### config.mk
export PLATFORM = asap7
export DESIGN_NAME = spectrum_frame_ctrl_flat
export DESIGN_NICKNAME = d
export VERILOG_FILES = /design/src/rtl/spectrum_frame_ctrl_pkg.sv /design/src/rtl/spectrum_frame_ctrl_if.sv /design/src/rtl/spectrum_frame_ctrl_bin_magnitude.sv /design/src/rtl/spectrum_frame_ctrl.sv /design/src/flat_wrapper.sv
export SDC_FILE = /design/constraint.sdc
export NUM_CORES = 1
export LEC_CHECK = 0
export ABC_AREA = 1
export BUFFER_PORTS_ARGS = -buffer_cell BUFx2_ASAP7_75t_R
export CAP_MARGIN = 25
export CORE_AREA = 1 1 29.2 29.4
export CORNER = BC
export CTS_CLUSTER_SIZE = 16
export DETAILED_ROUTE_END_ITERATION = 10
export DIE_AREA = 0 0 30.2 30.4
export GPL_ROUTABILITY_DRIVEN = 0
export PLACE_DENSITY = 0.66
export REMOVE_ABC_BUFFERS = 1
export SYNTH_ARGS = -nofsm -noshare
export SYNTH_HDL_FRONTEND = slang
export SYNTH_HIERARCHICAL = 1
export SYNTH_MINIMUM_KEEP_SIZE = 0
export SYNTH_SLANG_ARGS = --single-unit
### constraint.sdc
# times in ps, capacitances in fF
create_clock -name clk -period 1220 [get_ports clk]
set_input_delay 61 -clock clk [delete_from_list [all_inputs] [get_ports clk]]
set_output_delay 61 -clock clk [all_outputs]
set_load 10 [all_outputs]
### src/rtl/spectrum_frame_ctrl_pkg.sv
// -----------------------------------------------------------------------------
// dav_pkg: shared types and helpers for the spectrum frame controller.
//   spec_state_t  frame FSM state type
//   DEF_*         default widths / bin count used by the interface and modules
//   SAT_W         working width of the saturation helper
//   sat_u()       clamp an unsigned value to the largest value that fits in
//                 'width' bits
// -----------------------------------------------------------------------------
package dav_pkg;

  typedef enum logic [2:0] {
    ST_IDLE,
    ST_START,
    ST_WAIT,
    ST_CAPTURE,
    ST_HOLD
  } spec_state_t;

  localparam int unsigned DEF_NUM_BINS = 16;
  localparam int unsigned DEF_FFT_W    = 36;
  localparam int unsigned DEF_BAR_W    = 18;
  localparam int unsigned SAT_W        = 64;

  function automatic logic [SAT_W-1:0] sat_u(input logic [SAT_W-1:0] value,
                                            input int unsigned       width);
    logic [SAT_W-1:0] lim;
    if (width >= SAT_W) return value;
    lim = (SAT_W'(1) << width) - SAT_W'(1);
    return (value > lim) ? lim : value;
  endfunction

endpackage

### src/rtl/spectrum_frame_ctrl_if.sv
// -----------------------------------------------------------------------------
// spectrum_frame_ctrl_if: frame-sync / FFT / bar-renderer signal bundle.
//   vsync        frame sync level from the VGA timing generator
//   fft_start    one-cycle FFT trigger
//   fft_done     FFT completion pulse/level
//   fft_bins     packed complex bins, bin k at [k*FFT_W +: FFT_W]
//   bars         packed bar heights, bar k at [k*BAR_W +: BAR_W]
//   bars_valid   one-cycle strobe after the last bar is updated
//   busy         controller is in START, WAIT or CAPTURE
//   timeout_err  sticky FFT timeout flag
// Modports: master = the controller, slave = its environment.
// -----------------------------------------------------------------------------
interface spectrum_frame_ctrl_if
  import dav_pkg::*;
#(
  parameter int unsigned NUM_BINS = DEF_NUM_BINS,
  parameter int unsigned FFT_W    = DEF_FFT_W,
  parameter int unsigned BAR_W    = DEF_BAR_W
) ();

  logic                      vsync;
  logic                      fft_start;
  logic                      fft_done;
  logic [NUM_BINS*FFT_W-1:0] fft_bins;
  logic [NUM_BINS*BAR_W-1:0] bars;
  logic                      bars_valid;
  logic                      busy;
  logic                      timeout_err;

  modport master (
    input  vsync, fft_done, fft_bins,
    output fft_start, bars, bars_valid, busy, timeout_err
  );

  modport slave (
    output vsync, fft_done, fft_bins,
    input  fft_start, bars, bars_valid, busy, timeout_err
  );

endinterface

### src/rtl/spectrum_frame_ctrl_bin_magnitude.sv
// -----------------------------------------------------------------------------
// bin_magnitude: combinational magnitude estimate of one packed complex bin.
//   bin_i  {re[H-1:0], im[H-1:0]}, both signed, H = FFT_W/2
//   bar_o  max(|re|,|im|) + min(|re|,|im|)/2, saturated to BAR_W bits
// The most-negative component maps to 2^(H-1)-1 so |x| always fits H-1 bits.
// -----------------------------------------------------------------------------
module bin_magnitude
  import dav_pkg::*;
#(
  parameter int unsigned FFT_W = DEF_FFT_W,
  parameter int unsigned BAR_W = DEF_BAR_W
) (
  input  logic [FFT_W-1:0] bin_i,
  output logic [BAR_W-1:0] bar_o
);

  localparam int unsigned   H        = FFT_W / 2;
  localparam logic [H-1:0]  MOST_NEG = {1'b1, {(H-1){1'b0}}};
  localparam logic [H-1:0]  MAX_POS  = {1'b0, {(H-1){1'b1}}};

  logic [H-1:0] re, im, a, b, hi, lo;
  logic [H:0]   mag;

  function automatic logic [H-1:0] abs_clip(input logic [H-1:0] x);
    if (x == MOST_NEG)  return MAX_POS;
    else if (x[H-1])    return -x;
    else                return x;
  endfunction

  always_comb begin
    re = bin_i[2*H-1:H];
    im = bin_i[H-1:0];
    a  = abs_clip(re);
    b  = abs_clip(im);
    if (a >= b) begin
      hi = a;
      lo = b;
    end else begin
      hi = b;
      lo = a;
    end
    mag   = {1'b0, hi} + {2'b00, lo[H-1:1]};
    bar_o = BAR_W'(sat_u(SAT_W'(mag), BAR_W));
  end

endmodule

### src/rtl/spectrum_frame_ctrl.sv
// -----------------------------------------------------------------------------
// spectrum_frame_ctrl: once per video frame, trigger the FFT, wait for it with
// a timeout, and turn each complex bin into a saturated bar height.
//   clk   pixel clock
//   rst   synchronous, active-high reset
//   bus   spectrum_frame_ctrl_if.master (vsync, fft_start, fft_done, fft_bins,
//         bars, bars_valid, busy, timeout_err)
// Build option: define SPECTRUM_PEAK_DECAY_EN for peak-hold with exponential
// decay (bar falls by bar >> DECAY_SHIFT per frame); otherwise bars follow the
// new magnitude directly and DECAY_SHIFT has no effect.
// -----------------------------------------------------------------------------
module spectrum_frame_ctrl
  import dav_pkg::*;
#(
  parameter int unsigned NUM_BINS    = DEF_NUM_BINS,
  parameter int unsigned FFT_W       = DEF_FFT_W,
  parameter int unsigned BAR_W       = DEF_BAR_W,
  parameter int unsigned DECAY_SHIFT = 3,
  parameter int unsigned TIMEOUT_CYC = 4096
) (
  input logic                  clk,
  input logic                  rst,
  spectrum_frame_ctrl_if.master bus
);

  localparam int unsigned IDX_W = $clog2(NUM_BINS);
  localparam int unsigned CNT_W = (TIMEOUT_CYC > 1) ? $clog2(TIMEOUT_CYC) : 1;
  localparam logic [IDX_W-1:0] LAST_IDX = IDX_W'(NUM_BINS - 1);
  localparam logic [CNT_W-1:0] LAST_CNT = CNT_W'(TIMEOUT_CYC - 1);

  spec_state_t      state_q, state_d;
  logic             vsync_q;
  logic [CNT_W-1:0] cnt_q, cnt_d;
  logic [IDX_W-1:0] idx_q, idx_d;
  logic             timeout_q, timeout_d;
  logic             valid_q, valid_d;
  logic             bar_we;

  logic [BAR_W-1:0]          bars_q [NUM_BINS];
  logic [FFT_W-1:0]          bin_sel;
  logic [BAR_W-1:0]          mag;
  logic [BAR_W-1:0]          bar_new;
  logic [NUM_BINS*BAR_W-1:0] bars_flat;

  // One shared magnitude unit, time-multiplexed across bins during CAPTURE.
  assign bin_sel = bus.fft_bins[idx_q*FFT_W +: FFT_W];

  bin_magnitude #(
    .FFT_W (FFT_W),
    .BAR_W (BAR_W)
  ) u_mag (
    .bin_i (bin_sel),
    .bar_o (mag)
  );

`ifdef SPECTRUM_PEAK_DECAY_EN
  logic [BAR_W-1:0] old_bar, decayed;

  always_comb begin
    old_bar = bars_q[idx_q];
    decayed = old_bar - (old_bar >> DECAY_SHIFT);
    if (mag >= old_bar || mag >= decayed) bar_new = mag;
    else                                  bar_new = decayed;
  end
`else
  logic unused_decay_shift;
  assign unused_decay_shift = ^DECAY_SHIFT;

  always_comb begin
    bar_new = mag;
  end
`endif

  always_comb begin
    state_d   = state_q;
    cnt_d     = cnt_q;
    idx_d     = idx_q;
    timeout_d = timeout_q;
    valid_d   = 1'b0;
    bar_we    = 1'b0;
    unique case (state_q)
      ST_IDLE: begin
        if (bus.vsync && !vsync_q) state_d = ST_START;
      end
      ST_START: begin
        cnt_d   = '0;
        state_d = ST_WAIT;
      end
      ST_WAIT: begin
        // A completion arriving on the final counted cycle takes priority.
        if (bus.fft_done) begin
          idx_d   = '0;
          state_d = ST_CAPTURE;
        end else if (cnt_q == LAST_CNT) begin
          timeout_d = 1'b1;
          state_d   = ST_HOLD;
        end else begin
          cnt_d = cnt_q + 1'b1;
        end
      end
      ST_CAPTURE: begin
        bar_we = 1'b1;
        if (idx_q == LAST_IDX) begin
          valid_d = 1'b1;
          state_d = ST_HOLD;
        end else begin
          idx_d = idx_q + 1'b1;
        end
      end
      ST_HOLD: begin
        if (!bus.vsync) state_d = ST_IDLE;
      end
      default: state_d = ST_IDLE;
    endcase
  end

  // vsync_q resets high so a vsync level held across reset release is not
  // mistaken for a rising edge.
  always_ff @(posedge clk) begin
    if (rst) begin
      state_q   <= ST_IDLE;
      vsync_q   <= 1'b1;
      cnt_q     <= '0;
      idx_q     <= '0;
      timeout_q <= 1'b0;
      valid_q   <= 1'b0;
      for (int unsigned i = 0; i < NUM_BINS; i++) bars_q[i] <= '0;
    end else begin
      state_q   <= state_d;
      vsync_q   <= bus.vsync;
      cnt_q     <= cnt_d;
      idx_q     <= idx_d;
      timeout_q <= timeout_d;
      valid_q   <= valid_d;
      if (bar_we) bars_q[idx_q] <= bar_new;
    end
  end

  always_comb begin
    bars_flat = '0;
    for (int unsigned i = 0; i < NUM_BINS; i++) bars_flat[i*BAR_W +: BAR_W] = bars_q[i];
  end

  assign bus.bars        = bars_flat;
  assign bus.fft_start   = (state_q == ST_START);
  assign bus.busy        = (state_q == ST_START) || (state_q == ST_WAIT) ||
                           (state_q == ST_CAPTURE);
  assign bus.bars_valid  = valid_q;
  assign bus.timeout_err = timeout_q;

endmodule

### src/flat_wrapper.sv
// flat-port wrapper written by rule: the top's interface ports become plain ports
module spectrum_frame_ctrl_flat import dav_pkg::*;
#(
  parameter int unsigned NUM_BINS    = DEF_NUM_BINS,
  parameter int unsigned FFT_W       = DEF_FFT_W,
  parameter int unsigned BAR_W       = DEF_BAR_W,
  parameter int unsigned DECAY_SHIFT = 3,
  parameter int unsigned TIMEOUT_CYC = 4096
)
  (clk, rst, bus_vsync, bus_fft_done, bus_fft_bins, bus_fft_start, bus_bars, bus_bars_valid, bus_busy, bus_timeout_err);
  spectrum_frame_ctrl_if #(.NUM_BINS(NUM_BINS), .FFT_W(FFT_W), .BAR_W(BAR_W)) bus_i ();
  input logic clk;
  input logic rst;
  input wire logic [$bits(bus_i.vsync)-1:0] bus_vsync;
  input wire logic [$bits(bus_i.fft_done)-1:0] bus_fft_done;
  input wire logic [$bits(bus_i.fft_bins)-1:0] bus_fft_bins;
  output wire logic [$bits(bus_i.fft_start)-1:0] bus_fft_start;
  output wire logic [$bits(bus_i.bars)-1:0] bus_bars;
  output wire logic [$bits(bus_i.bars_valid)-1:0] bus_bars_valid;
  output wire logic [$bits(bus_i.busy)-1:0] bus_busy;
  output wire logic [$bits(bus_i.timeout_err)-1:0] bus_timeout_err;
  assign bus_i.vsync = bus_vsync;
  assign bus_i.fft_done = bus_fft_done;
  assign bus_i.fft_bins = bus_fft_bins;
  assign bus_fft_start = bus_i.fft_start;
  assign bus_bars = bus_i.bars;
  assign bus_bars_valid = bus_i.bars_valid;
  assign bus_busy = bus_i.busy;
  assign bus_timeout_err = bus_i.timeout_err;
  spectrum_frame_ctrl #(.NUM_BINS(NUM_BINS), .FFT_W(FFT_W), .BAR_W(BAR_W), .DECAY_SHIFT(DECAY_SHIFT), .TIMEOUT_CYC(TIMEOUT_CYC)) u_core (.clk(clk), .rst(rst), .bus(bus_i));
endmodule
Word-level counts from Yosys, hierarchy flattened
Memories as Yosys holds them, arrays and structs flattened.
Cells that the tools add are included.
Operators by class
  add/subtract/negate cells: 5
  multiply operators: 1
  $lt $le $gt $ge: 2
  equality and inequality tests: 16
  shift-type cells: 1
  mux-type cells: 29
  bitwise logic cells: 2
  reduce and logical (&&, ||, !) cells: 13
Operators by type and width (count)
  $shiftx A576 B11 Y36: 1
  $mux W18: 8
  $eq A18 B18 Y1 const B: 2
  $neg A18 Y18: 2
  $mux W12: 2
  $pmux W12 S2: 1
  $add A18 B17 Y19: 1
  $gt A19 B18 Y1 const B: 1
  $ge A18 B18 Y1: 1
  $reduce_or A18 Y1: 1
  $mux W3: 5
  $pmux W3 S5: 1
  $add A12 B1 Y12 const B: 1
  $eq A12 B12 Y1 const B: 1
  $mux W4: 3
  $ne A2 B2 Y1 const B: 5
  $reduce_and A3 Y1: 3
  $mul A4 B4 Y8 const B: 1
  $mux W1: 8
  $pmux W4 S2: 1
  $eq A3 B2 Y1 const B: 2
  $add A4 B1 Y4 const B: 1
  $eq A4 B4 Y1 const B: 1
  $ne A2 B1 Y1 const B: 2
  other kinds (11): 14
Storage, ports and cells
  register bits: 22
  memory bits (writable): 288
  output and inout port bits: 292
  memories kept: 1
Memories
  u_core.bars_q: depth 16, width 18, read ports 16, clocked after Yosys merged registers in 0, wr ports 16, line spectrum_frame_ctrl.sv:39  | logic [BAR_W-1:0] bars_q [NUM_BINS];

Depth between registers and ports, before layout
Gate-level depths: netlist of the first run.
  depth after elaboration: 11
  mapped depth: 40
  mapped depth without buffers: 35

Hierarchy
The synthesis of the first run kept the hierarchy.
By module, submodules not included
  spectrum_frame_ctrl: times used 1, cells an instance 1811, area each 243.734 µm², sequential area each 90.396 µm²
  bin_magnitude: times used 1, cells an instance 635, area each 65.333 µm², sequential area each 0.000 µm²

Worst setup path after synthesis of the first run
No wires, ideal clock.
  path kind: register to register
  start point: register u_core.idx_q[3]
  end point: memory u_core/bars_q[10][6] (netlist bit)
  library setup time: 12.6 ps
  data arrival time: 695.8 ps
  required time: 1207.4 ps
  setup slack: 511.6 ps
  stages on the path, launching flop included: 35
  buffers on the path: 3
  period minus slack after synthesis: 708.4 ps
  cell sequence: DFFHQNx1 > INVx1 > NAND2x1 > INVx2 > BUFx3 > OAI21x1 > AND2x2 > NAND2x1 > NOR2x2 > NAND2x2 > NOR2x2 > NAND3x2 > OAI21x1 > NOR2x2 > XNOR2x1 > NAND2x2 > OR2x2 > AOI21x1 > INVx6 > NAND2x2 > BUFx6f > NOR2x1 > AO21x1 > NAND2x1 > INVx1 > FAx1 > INVx1 > AND2x2 > AOI21x1 > INVx1 > AOI21x1 > XOR2x2 > INVx1 > BUFx2 > OAI22x1
RTL lines
  from (decl): line spectrum_frame_ctrl.sv:34  | logic [IDX_W-1:0] idx_q, idx_d;
  from (signal assigned): line spectrum_frame_ctrl.sv:132  | idx_q <= idx_d;
  to (decl): line spectrum_frame_ctrl.sv:39

==> results by group, run 1 <==
Floorplanning
  – Row cnt: 104
  – # IOs: 872
  – Die area: 918 um^2
  – Die width: 30.2 um
  – Initial Utilization: 39.1%
  – Area of the core: 790 um^2
  – Chip Height: 30.4 um

Worst setup path
  – Reg2Reg Launch Point: u_core/idx_q[1]
  – Worst r2r dst: u_core/bars_q[0][16]
  – Worst EP arrival: 1021 ps
  – Critical path data required time: 1276 ps
  – Crit. End Element: flip-flop
  – FF-to-FF setup slack: 255 ps
  – Most frequent CP cell: NAND2x1
  – CP max FO: 85
  – CP max stage delay: 68 ps
  – Critical-path top delay cell: NAND2x2
  – R2r worst-path depth: 31
  – Crit path kind: flip-flop to flip-flop
  – Critical path launch point type: flip-flop

Synthesis
  – Post-synthesis cell type count: 38
  – Async SR Flop Fraction: 0%
  – Mapped cell area: 309 um^2
  – Post-synthesis adder-cell area fraction: 0.151%
  – Register area share after synthesis: 29.2%
  – Xor and xnor area share after synthesis: 3.67%
  – Main combinational cell family by area after synthesis: compound AO/OA/AOI/OAI gates
  – Simple-gate share of the synthesized area: 17.1%
  – Synth Flop Type: DFFHQNx1
  – Avg Cell Area, Syn: 0.126 um^2
  – Synth Instances: 2446
  – Yosys reg bits: 310
  – Compound-Gate Fraction of Synth Area: 38.3%
  – Ys Warns: 34

Power
  – Leakage: 221 nW
  – Sequential Power Share: 31.1%
  – Internal: 713 uW
  – Switching share of power: 42.4%
  – Sw Pwr: 524 uW
  – Clock power share: 26.5%
  – Power share of the combinational group: 42.4%
  – Worst vdd ir: 1.73 mV
  – Power Density: 3310 nW/um^2
  – Pwr Total: 1.24 mW

Timing
  – Final hold violations: 0
  – Slew of the pin with the lowest slew margin: 233 ps
  – Setup TNS: 0 ps
  – RSZ-0062 raised after global routing: no
  – Post-Route Skew: 7.55 ps
  – Max-slew violations: 0
  – Max Freq: 1040 MHz
  – Period utilization: 79.1%
  – Worst slew margin: 27.2%
  – # setup viols final: 0
  – Crit path time final: 965 ps

Placed design
  – Port Buf Inserts: 871
  – Dpl hpwl: 8830 um

GRT
  – Global route overflow: 0
  – Largest net degree at the start of global routing: 86
  – Number of global-route vias before repair: 23500
  – First-pass GRT wire length: 15000 um
  – Gr usage total: 13.5%

Run status
  – Outcome: complete, no violations

Finish
  – Share of layout cells above drive strength 1: 36.9%
  – Layout overhead on the synthesized area: 20.8%
  – Layout net count: 3767
  – ANT cells: 0

CTS
  – CTS tree: done
  – # Post-CTS Setup Buffers: 0
  – Post-CTS Hold Buffers: 0
  – Root Driver: BUFx8
  – Clk buf depth: 3
  – Worst-Skew Late Latency: 71 ps
  – TritonCTS Sinks: 310
  – H-tree depth: 1
  – CTS resizes: 0
  – Worst-path clk slew: 13 ps
  – CTS buffer count: 23

Route
  – Vias after detailed routing: 25900
  – Final wirelength: 10800 um
  – Initial DRC count: 408
  – Antenna Nets Post-Route: 0
  – Avg WL per Cell: 3.12 um
  – DRT Pass-1 Iters: 4
  – Residual DRC: 0
  – Vias per cell: 7.50

Worst hold path
  – Min-Delay Path Class: input pin to flip-flop
  – Hold EP: u_core/vsync_q
  – Min-delay src: bus_vsync
  – Hold Path Depth: 3

Run
  – MaxCap Viol Count: 0
-- per-stage QoR --
step	utilization [%]	setup slack (ps)	instance area (um^2)	std cells	hold WS [ps]
2_1_floorplan	-	293	293	2283	33.4
3_3_place_gp	46.2	288	365	3422	34.1
3_5_place_dp	46.2	280	365	3422	34.3
4_1_cts	47.3	272	373	3448	3.98
5_1_grt	47.3	220	373	3448	4.89
6_report	47.3	255	373	3448	5.57
-- state kept, by name, indices dropped and copies added, names as in the netlist --
signal	flops
u_core/cnt_q	12
u_core/state_q	3
u_core/bus.timeout_err	1
u_core/bars_q	288
u_core/bus.bars_valid	1
u_core/idx_q	4
u_core/vsync_q	1
-- power groups by stage --
stage | Combinational (mW) | Sequential, mW | Clock (mW)
after floorplan | 0.405 | 0.397 | 0
after global placement | 0.526 | 0.397 | 0
after detailed placement | 0.528 | 0.397 | 0
after CTS | 0.529 | 0.386 | 0.328
after global routing | 0.546 | 0.385 | 0.339
final | 0.524 | 0.385 | 0.327
-- Yosys cell counts (3+ instances only) --
library cell / count / area [um^2]
DFFHQNx1: 310 / 90.4
NAND2x2: 20 / 2.92
OR2x2: 3 / 0.262
XOR2x2: 40 / 6.42
OR4x1: 18 / 1.84
BUFx6f: 45 / 6.56
AND2x2: 58 / 5.07
OAI22x1: 289 / 42.1
OAI21x1: 176 / 20.5
AO22x1: 288 / 37.8
NAND3x2: 3 / 0.875
AO21x1: 16 / 1.40
NAND2x1: 204 / 17.8
XOR2x1: 3 / 0.525
XNOR2x1: 4 / 0.700
BUFx4f: 3 / 0.350
AND3x1: 10 / 0.875
INVx3: 3 / 0.219
XNOR2x2: 23 / 3.69
NOR2x2: 26 / 3.79
OA21x2: 77 / 7.86
AOI21x1: 70 / 8.16
BUFx2: 91 / 6.63
INVx1: 430 / 18.8
NAND3x1: 26 / 4.17
BUFx3: 22 / 1.92
INVx2: 10 / 0.583
NOR2x1: 165 / 14.4
-- critical path, delay by kind of cell (launching register included) --
family	cells	cell delay (ps)
AND/OR/NAND/NOR	16	419
buffers and inverters	7	180
AO/OA/AOI/OAI	6	135
XOR/XNOR	2	65
flip-flops	1	54
-- worst max-delay path by stage --
stage	from	endpoint	slack (ps)	cells past startpoint
finish	u_core/idx_q[1]	u_core/bars_q[0][16]	255	31
global route	u_core/idx_q[1]	u_core/bars_q[14][10]	220	33
global placement	u_core/idx_q[1]	u_core/bars_q[8][10]	288	33
floorplan	u_core/idx_q[0]	u_core/bars_q[15][10]	293	31
detailed placement	u_core/idx_q[1]	u_core/bars_q[6][10]	280	33
CTS	u_core/idx_q[1]	u_core/bars_q[14][10]	272	33
-- layout by cell type (no fill, tap or decap), drive strengths merged, types with 27 or more instances in the layout --
master / count
OAI21: 176
XNOR2: 27
OAI22: 289
NAND3: 29
AND2: 58
INV: 446
DFFHQN: 310
BUF: 903
OA21: 77
NOR2: 191
AO22: 288
AOI21: 70
NAND2: 224
XOR2: 43
-- layout make-up --
type,instances,area [um^2]
clock inverter,1,0.437
multi-input combinational,1527,183
timing repair buffer,878,64.2
tap,261,7.61
clock buffer,25,7.81
inverter,446,19.9
fill,4339,417
sequential,310,90.4
-- per-layer routing --
layer / track usage (%) / routed length [um] / vias to the layer above / share of wire, %
M7: 0 / 0 / - / 0
M6: 0 / 0 / 0 / 0
M5: 5.52 / 744 / 0 / 6.9
M4: 6.15 / 1380 / 509 / 13
M3: 25.1 / 4740 / 1954 / 44
M2: 29.6 / 3880 / 13600 / 36
M1: - / - / 9772 / -
-- cell families after synthesis --
logic type	Yosys count
AOI/OAI and AO/OA	918
buffers and inverters	609
adders and majority gates	3
xor gates and xnor gates	70
DFF	310
and+or+nand+nor	536
Note: power is estimated with default switching activity, not from simulation.
==> run 2: changes to the inputs <==
--- a/config.mk
+++ b/config.mk
@@ -14,7 +14,7 @@
 export DETAILED_ROUTE_END_ITERATION = 10
 export DIE_AREA = 0 0 30.2 30.4
 export GPL_ROUTABILITY_DRIVEN = 0
-export PLACE_DENSITY = 0.66
+export PLACE_DENSITY = 0.68
 export REMOVE_ABC_BUFFERS = 1
 export SYNTH_ARGS = -nofsm -noshare
 export SYNTH_HDL_FRONTEND = slang
==> constraint.sdc (replaced) <==
# times in ps, capacitances in fF
create_clock -name clk -period 810 [get_ports clk]
set_input_delay 40.5 -clock clk [delete_from_list [all_inputs] [get_ports clk]]
set_output_delay 40.5 -clock clk [all_outputs]
set_load 10 [all_outputs]
==> run 2 against run 1 <==
  * Largest cell class unchanged
  * Critical path depth is 2 higher
  * Critical endpoint is now u_core/bars_q[12][12]
  * Sequential power is 51% higher
  * Sequential cell count stayed put
  * Critical path type unchanged
==> results by group, run 2 (synthesis gave the netlist of run 1 again) <==
Run status
  – Outcome: complete, no violations (unchanged)

Route
  – Final wirelength: 10800 um (about the same)
  – Antenna Nets Post-Route: 0 (unchanged)
  – DRT Pass-1 Iters: 4 (unchanged)
  – Initial DRC count: 493 (was 408)
  – Vias after detailed routing: 26100 (was 25900)
  – Vias per cell: 7.44 (was 7.50)
  – Residual DRC: 0 (unchanged)
  – Avg WL per Cell: 3.07 um (was 3.12 um)

Worst setup path
  – Worst path depth: 33 (was 31)
  – R2r worst-path depth: 33 (was 31)
  – Most frequent CP cell: NAND2x1 (unchanged)
  – Crit. End Element: flip-flop (unchanged)
  – Crit path kind: flip-flop to flip-flop (unchanged)
  – WP buf/inv: 7 (unchanged)
  – Critical-path top delay cell: DFFHQNx1 (was NAND2x2)
  – CP max FO: 58 (was 85)
  – Critical path launch point type: flip-flop (unchanged)
  – Critical path data required time: 861 ps (was 1276 ps)
  – Worst EP arrival: 827 ps (was 1021 ps)
  – Reg2Reg Launch Point: u_core/idx_q[1] (unchanged)
  – CP max stage delay: 53 ps (was 68 ps)
  – Crit path max-delay family: simple AND/OR/NAND/NOR gates (unchanged)
  – Crit path launch: u_core/idx_q[1] (unchanged)

Power
  – Power Density: 5020 nW/um^2 (was 3310 nW/um^2)
  – Worst vdd ir: 3.40 mV (was 1.73 mV)
  – Leakage: 227 nW (was 221 nW)

CTS
  – Worst-path clk slew: 12 ps (was 13 ps)
  – Worst-Skew Late Latency: 72 ps (was 71 ps)
  – TritonCTS Sinks: 310 (unchanged)
  – Root Driver: BUFx8 (unchanged)
  – CTS buffer count: 23 (unchanged)
  – Clk buf depth: 3 (unchanged)
  – CTS tree: done (unchanged)
  – H-tree depth: 1 (unchanged)

Timing
  – Post-Route Skew: 8.92 ps (was 7.55 ps)
  – Fin Hold WS: 9.03 ps (was 5.57 ps)
  – Worst slew margin: 32.1% (was 27.2%)
  – Final hold violations: 0 (unchanged)
  – Period utilization: 95.9% (was 79.1%)
  – Slew of the pin with the lowest slew margin: 217 ps (was 233 ps)
  – RSZ-0062 raised after global routing: no (unchanged)
  – Max-slew violations: 0 (unchanged)
  – Max Freq: 1290 MHz (was 1040 MHz)
  – Crit path time final: 776 ps (was 965 ps)
  – # setup viols final: 0 (unchanged)

Floorplanning
  – Area of the core: 790 um^2 (unchanged)
  – Initial Utilization: 39.1% (unchanged)
  – Chip Height: 30.4 um (unchanged)
  – Die width: 30.2 um (unchanged)
  – Row cnt: 104 (unchanged)
  – Die area: 918 um^2 (unchanged)
  – # IOs: 872 (unchanged)

Finish
  – FF+latch area: 90.4 um^2 (unchanged)
  – Largest register by flop count: u_core/bars_q (unchanged)
  – Final Util: 47.9% (was 47.3%)
  – Most common cell after layout, fill and taps aside: BUFx2 (unchanged)
  – Post-layout instance area: 379 um^2 (was 373 um^2)
  – Layout Cells excl Fill: 3505 (was 3448)
  – Regs by FF count: u_core/bars_q: 288 flops, u_core/cnt_q: 12 flops, u_core/idx_q: 4 flops (unchanged)
  – Layout net count: 3824 (was 3767)
  – ANT cells: 0 (unchanged)
  – Area of the multi-input gates: 183 um^2 (about the same)
  – Most frequent cells in the layout: 874 x BUFx2, 426 x INVx1, 310 x DFFHQNx1 (was 871 x BUFx2, 430 x INVx1, 310 x DFFHQNx1)
  – Share of layout cells above drive strength 1: 38.2% (was 36.9%)
  – Fill cells: 4302 (was 4339)
  – Layout overhead on the synthesized area: 22.5% (was 20.8%)
  – Max reg flops: 288 (unchanged)

GRT
  – Number of global-route vias before repair: 23800 (was 23500)
  – Global route overflow: 0 (unchanged)
  – First-pass GRT wire length: 15100 um (was 15000 um)
  – Largest net degree at the start of global routing: 78 (was 86)
  – Gr usage total: 13.5% (about the same)

Worst hold path
  – Min-Delay Path Class: input pin to flip-flop (unchanged)
  – Hold Path Depth: 4 (was 3)
  – Min-delay src: bus_fft_done (was bus_vsync)

Placed design
  – Port Buf Inserts: 871 (unchanged)
  – Dpl hpwl: 8920 um (was 8830 um)
  – Cells after DPL: 3469 (was 3422)
  – Placed Area: 370 um^2 (was 365 um^2)

Run
  – MaxCap Viol Count: 0 (unchanged)
-- run 2: changes by cell type in the layout (fill, tap and decap cells not counted) --
cell	delta
BUFx12	+1
BUFx6f	+12
BUFx2	+3
INVx6	+1
BUFx3	+42
INVx1	-4
NOR2x2	+1
NOR2x1	-1
BUFx24	-2
INVx2	+4
-- run 2: worst register-to-register path, delay by kind of cell (launching register included) --
kind | cells | stage delay (ps)
simple gates | 15 | 277
flops | 1 | 53
compound gates | 8 | 207
xor+xnor | 2 | 42
buf+inv | 7 | 162
fa+ha+maj | 1 | 16
-- run 2: report_power, final --
| group | internal (mW) | switching (mW) | total (mW) |
|---|---|---|---|
| Sequential | 0.579 | 0.000891 | 0.580 |
| Combinational | 0.254 | 0.596 | 0.850 |
| Clock | 0.257 | 0.215 | 0.471 |
| Total | 1.09 | 0.812 | 1.90 |
-- run 2: per-stage QoR --
stage | power, mW | worst slack (ps) | setup TNS (ps)
2_1_floorplan | 1.21 | -117 | -23040
3_3_place_gp | 1.44 | 40.6 | 0
3_5_place_dp | 1.44 | 30.6 | 0
4_1_cts | 1.90 | 20.5 | 0
5_1_grt | 1.95 | 10.2 | 0
6_report | 1.90 | 33.6 | 0
-- run 2: final cells by class --
type                       instances  area share [%]
clock inverter                     2           0.146
inverter                         446            5.28
timing repair buffer             935            18.4
multi-input combinational       1527            48.3
tap                              261            2.01
sequential                       310            23.9
clock buffer                      24            1.90
-- run 2: metal layers --
layer / vias up / routed length, um / part of all wire, % / global-route usage (%)
M7: - / 0 / 0 / 0
M2: 13700 / 3860 / 36 / 29.5
M6: 0 / 0 / 0 / 0
M5: 0 / 664 / 6.2 / 4.69
M3: 1984 / 4870 / 45 / 26.0
M4: 516 / 1370 / 13 / 6.01
M1: 9886 / - / - / -
-- run 2: what timing repair did --
item,CTS,global route
setup buffers,0,7
hold buffers,1,2
endpoints found under the hold margin,1,3
endpoints found under the setup margin,0,51
resized for setup,0,5
-- run 2: final timing paths --
kind / end / slack (ps)
max reg2reg: u_core/bars_q[12][12] / 34
min: u_core/idx_q[3] / 9
max: u_core/bars_q[12][12] / 34
min reg2reg: u_core/bars_q[7][8] / 34
